==> config.mk <==
export PLATFORM = asap7
export DESIGN_NAME = data_cache_flat
export DESIGN_NICKNAME = d
export VERILOG_FILES = /design/src/rtl/dcache_pkg.sv /design/src/rtl/data_cache_if.sv /design/src/rtl/data_cache_load_align.sv /design/src/rtl/data_cache.sv /design/src/flat_wrapper.sv
export SDC_FILE = /design/constraint.sdc
export NUM_CORES = 2
export LEC_CHECK = 0
export BUFFER_PORTS_ARGS = -buffer_cell BUFx2_ASAP7_75t_R
export CAP_MARGIN = 40
export CORE_MARGIN = 1
export CORE_UTILIZATION = 63
export CORNER = WC
export CTS_CLUSTER_SIZE = 14
export DETAILED_ROUTE_END_ITERATION = 16
export GPL_TIMING_DRIVEN = 1
export PLACE_DENSITY_LB_ADDON = 0.25
export SYNTH_ARGS = -nofsm -noshare
export SYNTH_HDL_FRONTEND = slang
export SYNTH_HIERARCHICAL = 1
export SYNTH_MINIMUM_KEEP_SIZE = 0
export SYNTH_SLANG_ARGS = --single-unit
export TNS_END_PERCENT = 10
==> constraint.sdc <==
# times in ps, capacitances in fF
create_clock -name clk -period 1240 [get_ports clk]
set_input_delay 0 -clock clk [delete_from_list [all_inputs] [get_ports clk]]
set_output_delay 0 -clock clk [all_outputs]
set_load 0.5 [all_outputs]
==> src/rtl/dcache_pkg.sv <==
// Shared types and constants for the direct-mapped write-through data cache.
package dcache_pkg;

  typedef enum logic [1:0] {
    IDLE  = 2'd0,
    FILL  = 2'd1,
    WRITE = 2'd2
  } state_e;

  localparam logic [1:0] MODE_BYTE = 2'b00;
  localparam logic [1:0] MODE_HALF = 2'b01;
  localparam logic [1:0] MODE_WORD = 2'b10;
  localparam logic [1:0] MODE_NONE = 2'b11;

  localparam int ADDR_W  = 17;
  localparam int OFF_W   = 2;
  localparam int INDEX_W = 6;
  localparam int TAG_W   = ADDR_W - OFF_W - INDEX_W;

endpackage

==> src/rtl/data_cache_if.sv <==
// Backing-memory bus: one outstanding word request, completed by a single-cycle ack.
interface data_cache_if;
  logic        mem_req;
  logic        mem_we;
  logic [16:0] mem_addr;
  logic [31:0] mem_wdata;
  logic [3:0]  mem_be;
  logic        mem_ack;
  logic [31:0] mem_rdata;

  modport master (
    output mem_req, mem_we, mem_addr, mem_wdata, mem_be,
    input  mem_ack, mem_rdata
  );

  modport slave (
    input  mem_req, mem_we, mem_addr, mem_wdata, mem_be,
    output mem_ack, mem_rdata
  );
endinterface

==> src/rtl/data_cache_load_align.sv <==
// Picks the addressed byte/half out of a cached word and sign- or zero-extends it.
module load_align
  import dcache_pkg::*;
(
  input  logic [31:0] word,
  input  logic [1:0]  off,
  input  logic [1:0]  mode,
  input  logic        zext,
  output logic [31:0] data
);
  logic [7:0]  b;
  logic [15:0] h;

  always_comb begin
    b    = word[{off, 3'b000} +: 8];
    // Halves are taken from the word's upper or lower half; A[0] is ignored.
    h    = off[1] ? word[31:16] : word[15:0];
    data = '0;
    case (mode)
      MODE_BYTE: data = {{24{b[7] & ~zext}}, b};
      MODE_HALF: data = {{16{h[15] & ~zext}}, h};
      MODE_WORD: data = word;
      default:   data = '0;
    endcase
  end
endmodule

==> src/rtl/data_cache.sv <==
// Direct-mapped, one-word-per-line, write-through / no-write-allocate data cache.
module data_cache
  import dcache_pkg::*;
#(
  parameter int DATA_WIDTH = 32,
  parameter int NUM_LINES  = 1 << INDEX_W
) (
  input  logic                  clk,
  input  logic                  rst_n,
  input  logic [31:0]           A,
  input  logic                  RE,
  input  logic                  WE,
  input  logic [2:0]            AddressingControl,
  input  logic [DATA_WIDTH-1:0] WD,
  output logic [DATA_WIDTH-1:0] RD,
  output logic                  stall,
  output logic [31:0]           hit_count,
  output logic [31:0]           miss_count,
  data_cache_if.master          mem
);
  localparam int IDX_B = $clog2(NUM_LINES);
  localparam int TAG_B = ADDR_W - OFF_W - IDX_B;

  state_e state, nxt;

  logic [NUM_LINES-1:0] valid;
  logic [TAG_B-1:0]     tag_mem  [NUM_LINES];
  logic [31:0]          data_mem [NUM_LINES];

  logic [IDX_B-1:0] idx;
  logic [TAG_B-1:0] tag;
  logic [1:0]       off, mode;
  logic             hit, done_q, fill_done, wr_done, cnt_hit, cnt_miss;
  logic [31:0]      ld_data, st_wdata;
  logic [3:0]       st_be;
  logic             unused_a;

  assign idx      = A[OFF_W +: IDX_B];
  assign tag      = A[ADDR_W-1 -: TAG_B];
  assign off      = A[1:0];
  assign mode     = AddressingControl[1:0];
  assign hit      = valid[idx] && (tag_mem[idx] == tag);
  assign unused_a = ^A[31:ADDR_W];

  load_align u_align (
    .word (data_mem[idx]),
    .off  (off),
    .mode (mode),
    .zext (AddressingControl[2]),
    .data (ld_data)
  );

  // Store data is replicated across lanes; byte enables select the target lanes.
  always_comb begin
    st_be    = 4'b1111;
    st_wdata = WD;
    case (mode)
      MODE_BYTE: begin
        st_be    = 4'b0001 << off;
        st_wdata = {4{WD[7:0]}};
      end
      MODE_HALF: begin
        st_be    = off[1] ? 4'b1100 : 4'b0011;
        st_wdata = {2{WD[15:0]}};
      end
      default: ;
    endcase
  end

  always_ff @(posedge clk or negedge rst_n) begin
    if (!rst_n) state <= IDLE;
    else        state <= nxt;
  end

  // done_q marks the cycle after a memory transaction: the held request then
  // completes without a new transaction and without counting as a fresh hit.
  always_comb begin
    nxt           = state;
    stall         = 1'b0;
    RD            = '0;
    cnt_hit       = 1'b0;
    cnt_miss      = 1'b0;
    fill_done     = 1'b0;
    wr_done       = 1'b0;
    mem.mem_req   = 1'b0;
    mem.mem_we    = 1'b0;
    mem.mem_addr  = {A[ADDR_W-1:2], 2'b00};
    mem.mem_be    = 4'b1111;
    mem.mem_wdata = st_wdata;
    case (state)
      IDLE: begin
        if (WE) begin
          if (mode != MODE_NONE && !done_q) begin
            stall = 1'b1;
            nxt   = WRITE;
          end
        end else if (RE && mode != MODE_NONE) begin
          if (hit) begin
            RD      = ld_data;
            cnt_hit = !done_q;
          end else begin
            stall    = 1'b1;
            cnt_miss = 1'b1;
            nxt      = FILL;
          end
        end
      end
      FILL: begin
        stall       = 1'b1;
        mem.mem_req = 1'b1;
        if (mem.mem_ack) begin
          fill_done = 1'b1;
          nxt       = IDLE;
        end
      end
      WRITE: begin
        stall       = 1'b1;
        mem.mem_req = 1'b1;
        mem.mem_we  = 1'b1;
        mem.mem_be  = st_be;
        if (mem.mem_ack) begin
          wr_done = 1'b1;
          nxt     = IDLE;
        end
      end
      default: nxt = IDLE;
    endcase
  end

  always_ff @(posedge clk or negedge rst_n) begin
    if (!rst_n) begin
      valid      <= '0;
      done_q     <= 1'b0;
      hit_count  <= '0;
      miss_count <= '0;
    end else begin
      done_q <= fill_done | wr_done;
      if (fill_done) valid[idx] <= 1'b1;
      if (cnt_hit && hit_count != '1)   hit_count  <= hit_count + 32'd1;
      if (cnt_miss && miss_count != '1) miss_count <= miss_count + 32'd1;
    end
  end

  always_ff @(posedge clk) begin
    if (fill_done) begin
      tag_mem[idx]  <= tag;
      data_mem[idx] <= mem.mem_rdata;
    end else if (wr_done && hit) begin
      for (int i = 0; i < 4; i++)
        if (st_be[i]) data_mem[idx][8*i +: 8] <= st_wdata[8*i +: 8];
    end
  end

endmodule
==> src/flat_wrapper.sv <==
// flat-port wrapper written by rule: the top's interface ports become plain ports
module data_cache_flat import dcache_pkg::*;
#(
  parameter int DATA_WIDTH = 32,
  parameter int NUM_LINES  = 1 << INDEX_W
)
  (clk, rst_n, A, RE, WE, AddressingControl, WD, RD, stall, hit_count, miss_count, mem_mem_req, mem_mem_we, mem_mem_addr, mem_mem_wdata, mem_mem_be, mem_mem_ack, mem_mem_rdata);
  data_cache_if mem_i ();
  input  logic clk;
  input  logic rst_n;
  input  logic [31:0] A;
  input  logic RE;
  input  logic WE;
  input  logic [2:0] AddressingControl;
  input  logic [DATA_WIDTH-1:0] WD;
  output logic [DATA_WIDTH-1:0] RD;
  output logic stall;
  output logic [31:0] hit_count;
  output logic [31:0] miss_count;
  output wire logic [$bits(mem_i.mem_req)-1:0] mem_mem_req;
  output wire logic [$bits(mem_i.mem_we)-1:0] mem_mem_we;
  output wire logic [$bits(mem_i.mem_addr)-1:0] mem_mem_addr;
  output wire logic [$bits(mem_i.mem_wdata)-1:0] mem_mem_wdata;
  output wire logic [$bits(mem_i.mem_be)-1:0] mem_mem_be;
  input wire logic [$bits(mem_i.mem_ack)-1:0] mem_mem_ack;
  input wire logic [$bits(mem_i.mem_rdata)-1:0] mem_mem_rdata;
  assign mem_mem_req = mem_i.mem_req;
  assign mem_mem_we = mem_i.mem_we;
  assign mem_mem_addr = mem_i.mem_addr;
  assign mem_mem_wdata = mem_i.mem_wdata;
  assign mem_mem_be = mem_i.mem_be;
  assign mem_i.mem_ack = mem_mem_ack;
  assign mem_i.mem_rdata = mem_mem_rdata;
  data_cache #(.DATA_WIDTH(DATA_WIDTH), .NUM_LINES(NUM_LINES)) u_core (.clk(clk), .rst_n(rst_n), .A(A), .RE(RE), .WE(WE), .AddressingControl(AddressingControl), .WD(WD), .RD(RD), .stall(stall), .hit_count(hit_count), .miss_count(miss_count), .mem(mem_i));
endmodule
==> flow_summary_export.csv <==
group,metric,value,unit
run_status,status,"completed",
cells_and_area,antenna_cells,0,
power_and_ir_drop,p_int,3970,uW
logic_synthesis,synth_cell_types,47,
sta,finalSetupTns,0,ps
clocking,clk_latency,179,ps
clocking,htreeDepth,4,
floorplanning,chipHeight,55.9,um
detailed_routing,routed_wl,57900,um
sta,worst_slew_pin_slew,317,ps
clocking,root_buffer,"BUFx16f",
logic_synthesis,syn_avg_cell_area,0.133,um2
power_and_ir_drop,power.switching,1160,uW
logic_synthesis,synth_comb_area_leader,"compound AO/OA/AOI/OAI gates",
place,port_buffers,238,
detailed_routing,drtPass1Iterations,6,
place,gp_congestion,0.681,
floorplanning,die_w,55.9,um
logic_synthesis,ys.warnings.count,34,
floorplanning,die_area,3130,um2
power_and_ir_drop,swShare,22.6,%
logic_synthesis,syn_area,1830,um2
worst_setup_path,ff2ff_path_depth,11,
flow_run,cap_violations,0,
power_and_ir_drop,worst_ir_drop_vdd,2.26,mV
logic_synthesis,synth_fa_ha_area_share,0,%
detailed_routing,wl_per_cell,4.53,um
logic_synthesis,synth_common_cells,"2701 x BUFx2, 2624 x DFFHQNx1, 2032 x AO32x1",
cells_and_area,final_core_util,62.8,%
detailed_routing,drt_drc_violations_left,0,
sta,relSlewSlack,1.05,%
cells_and_area,fin_nets,12200,
detailed_routing,via_per_inst,11.0,
worst_setup_path,arrival,1117,ps
global_routing,grt_pass1_vias,118000,
power_and_ir_drop,p_per_area,2840,nW/um2
floorplanning,coreArea,2890,um2
clocking,cts_inserted_buffers,218,
detailed_routing,wl_m2,15600,um
clocking,clock_path_buffers,4,
worst_setup_path,startpoint_type,"primary input",
logic_synthesis,synth_cells,13800,
worst_setup_path,crit_path_end_kind,"primary output",
sta,finalCritPeriodShare,90.1,%
logic_synthesis,synth_compound_gate_area_share,29.6,%
global_routing,grt_pass1_wl,79000,um
detailed_routing,m3WireLength,25800,um
worst_setup_path,required,1240,ps
worst_setup_path,crit_type,"primary input to primary output",
power_and_ir_drop,p_comb_share,10.8,%
sta,min_period,1117,ps
floorplanning,num_rows,199,
detailed_routing,dr_wl_m4,13200,um
sta,rsz0062_at_grt,"no",
sta,finalSetupViolations,0,
logic_synthesis,ys_async_sr_fraction,4.75,%
logic_synthesis,ys_ff_latch,2755,
sta,setup_ws,123,ps
logic_synthesis,yosys.area_share.simple,10.4,%
power_and_ir_drop,leakage,22.3,uW
place,dp_slack,132,ps
detailed_routing,drtAntennaViolNets,0,
logic_synthesis,synthMostInstantiatedCell,"BUFx2",
global_routing,grt_overflow,0,
place,dpl.hpwl,36300,um
logic_synthesis,synth_top_area_share,41.8,%
global_routing,grt_max_degree,91,
logic_synthesis,synth_xor_area_share,0.412,%
worst_setup_path,worstPathMaxFanout,56,
power_and_ir_drop,p_clk_share,41.9,%
clocking,cts_tree,"built",
cells_and_area,synthToLayoutAreaGrowth,-0.750,%
clocking,clkSinkCount,2755,
logic_synthesis,yosysSeqAreaShare,44.5,%
detailed_routing,drt_iter0_drc,5007,
detailed_routing,vias,140000,
logic_synthesis,synth_ff_type,"DFFHQNx1",
sta,final-max-slew-violation-count,0,
clocking,clk_pin_slew,18,ps
hold_path,hp-class,"primary input to asynchronous set/reset pin",
power_and_ir_drop,seqPwrFrac,47.3,%
floorplanning,start_util,63.3,%
cells_and_area,layout-drive-gt1-share,16.1,%
floorplanning,ios,256,
global_routing,grt.total_usage,20.9,%
logic_synthesis,synthTopCellsByArea,"DFFHQNx1 42%, AO32x1 13%, BUFx2 11%",
sta,fmax,895,MHz
logic_synthesis,synth_top_area_cell,"DFFHQNx1",
sta,fin_skew,23.2,ps
sta,finalHoldViolations,0,
sequential cells by signal (all words and copies together), names as in the netlist:
| register | flops |
|---|---|
| u_core/valid | 64 |
| u_core/tag_mem | 576 |
| u_core/miss_count | 32 |
| u_core/data_mem | 2048 |
| u_core/state | 2 |
| u_core/done_q | 1 |
| u_core/hit_count | 32 |
cells by family (layout without fill, tap and decap cells):
logic type,after synthesis,count (layout)
other cells,2,133
xor+xnor,47,47
compound gates,4437,4437
simple gates,2082,2082
flops,2755,2755
buf+inv,4438,2719
final cells by class:
type                    count  area (um2)
clock buffers             248        96.8
clock inverters             9        2.83
fillers                 13500        1080
inverters                1639        71.9
multi-input cells        6566         739
flip-flops and latches   2755         815
well taps                 599        17.5
tie cells                 133        5.82
repair buffers            823        68.8
stage by stage:
stage                     power (uW)  cells  hold slack, ps  instance area [um2]
after global placement          3010  12300            21.6                 1700
after global routing            5220  12800            14.6                 1820
after detailed placement        3020  12300            22.2                 1700
after CTS                       5120  12800            1.78                 1820
final                           5150  12800            21.1                 1820
after floorplan                 2980  13900           -28.2                 1840
layer usage:
metal	global-route usage [%]	vias to the layer above	share of wire, %
M1	-	45100	-
M2	45.3	74100	27
M3	39.8	18200	45
M4	11.4	2445	23
M5	6.60	158	5.4
M6	0	7	0.25
M7	0.180	-	0.10
power by group through the flow:
stage / registers [uW] / logic [uW] / clock network [uW]
floorplan: 2490 / 496 / 0
detailed placement: 2500 / 527 / 0
CTS: 2440 / 539 / 2150
global route: 2440 / 566 / 2210
finish: 2440 / 556 / 2160
global placement: 2490 / 520 / 0
path summary, 6_finish.rpt:
kind | slack [ps] | to | start
max in group asynchronous | 1109 | u_core/hit_count[13] | rst_n
min in group clk | 27 | u_core/data_mem[47][17] | WD[17]
hold / removal | 21 | u_core/valid[0] | rst_n
setup reg to reg | 191 | u_core/miss_count[21] | u_core/miss_count[1]
hold reg to reg | 78 | u_core/data_mem[17][21] | u_core/data_mem[17][21]
setup / recovery | 123 | RD[1] | A[3]
critical path, stage by stage:
cell and delay (ps):
BUFx8 52, INVx6 92, NAND2x1 114, BUFx5 112, BUFx6f 99, BUFx2 139
OAI22x1 40, OR4x1 67, AO22x1 52, OR4x1 89, AO21x1 48, AO222x2 68
AND3x1 26, BUFx2 30
placed cells by master (no fill, tap or decap), drive strengths merged, types with 36 or more instances in the layout:
cell type,Yosys,final
NAND2,375,375
NOR2,511,511
OA21,87,87
XNOR2,47,47
AND3,137,137
TIEHI,1,131
OR3,317,317
OA22,175,175
AO32,2032,2032
AO21,709,709
OR4,318,318
OAI21,60,60
OA211,37,37
AND2,283,283
AOI21,66,66
OAI22,934,934
AO22,104,104
OA33,80,80
DFFASRHQN,131,131
DFFHQN,2624,2624
INV,1639,1643
AND4,76,76
BUF,2799,1071
OR2,36,36
what timing repair did:
action / 4_1_cts / 5_1_grt
endpoints found under the hold margin: 2237 / 0
setup buffers: 0 / 0
hold buffers: 202 / 0
No activity file was read; power rests on OpenSTA's default activity.
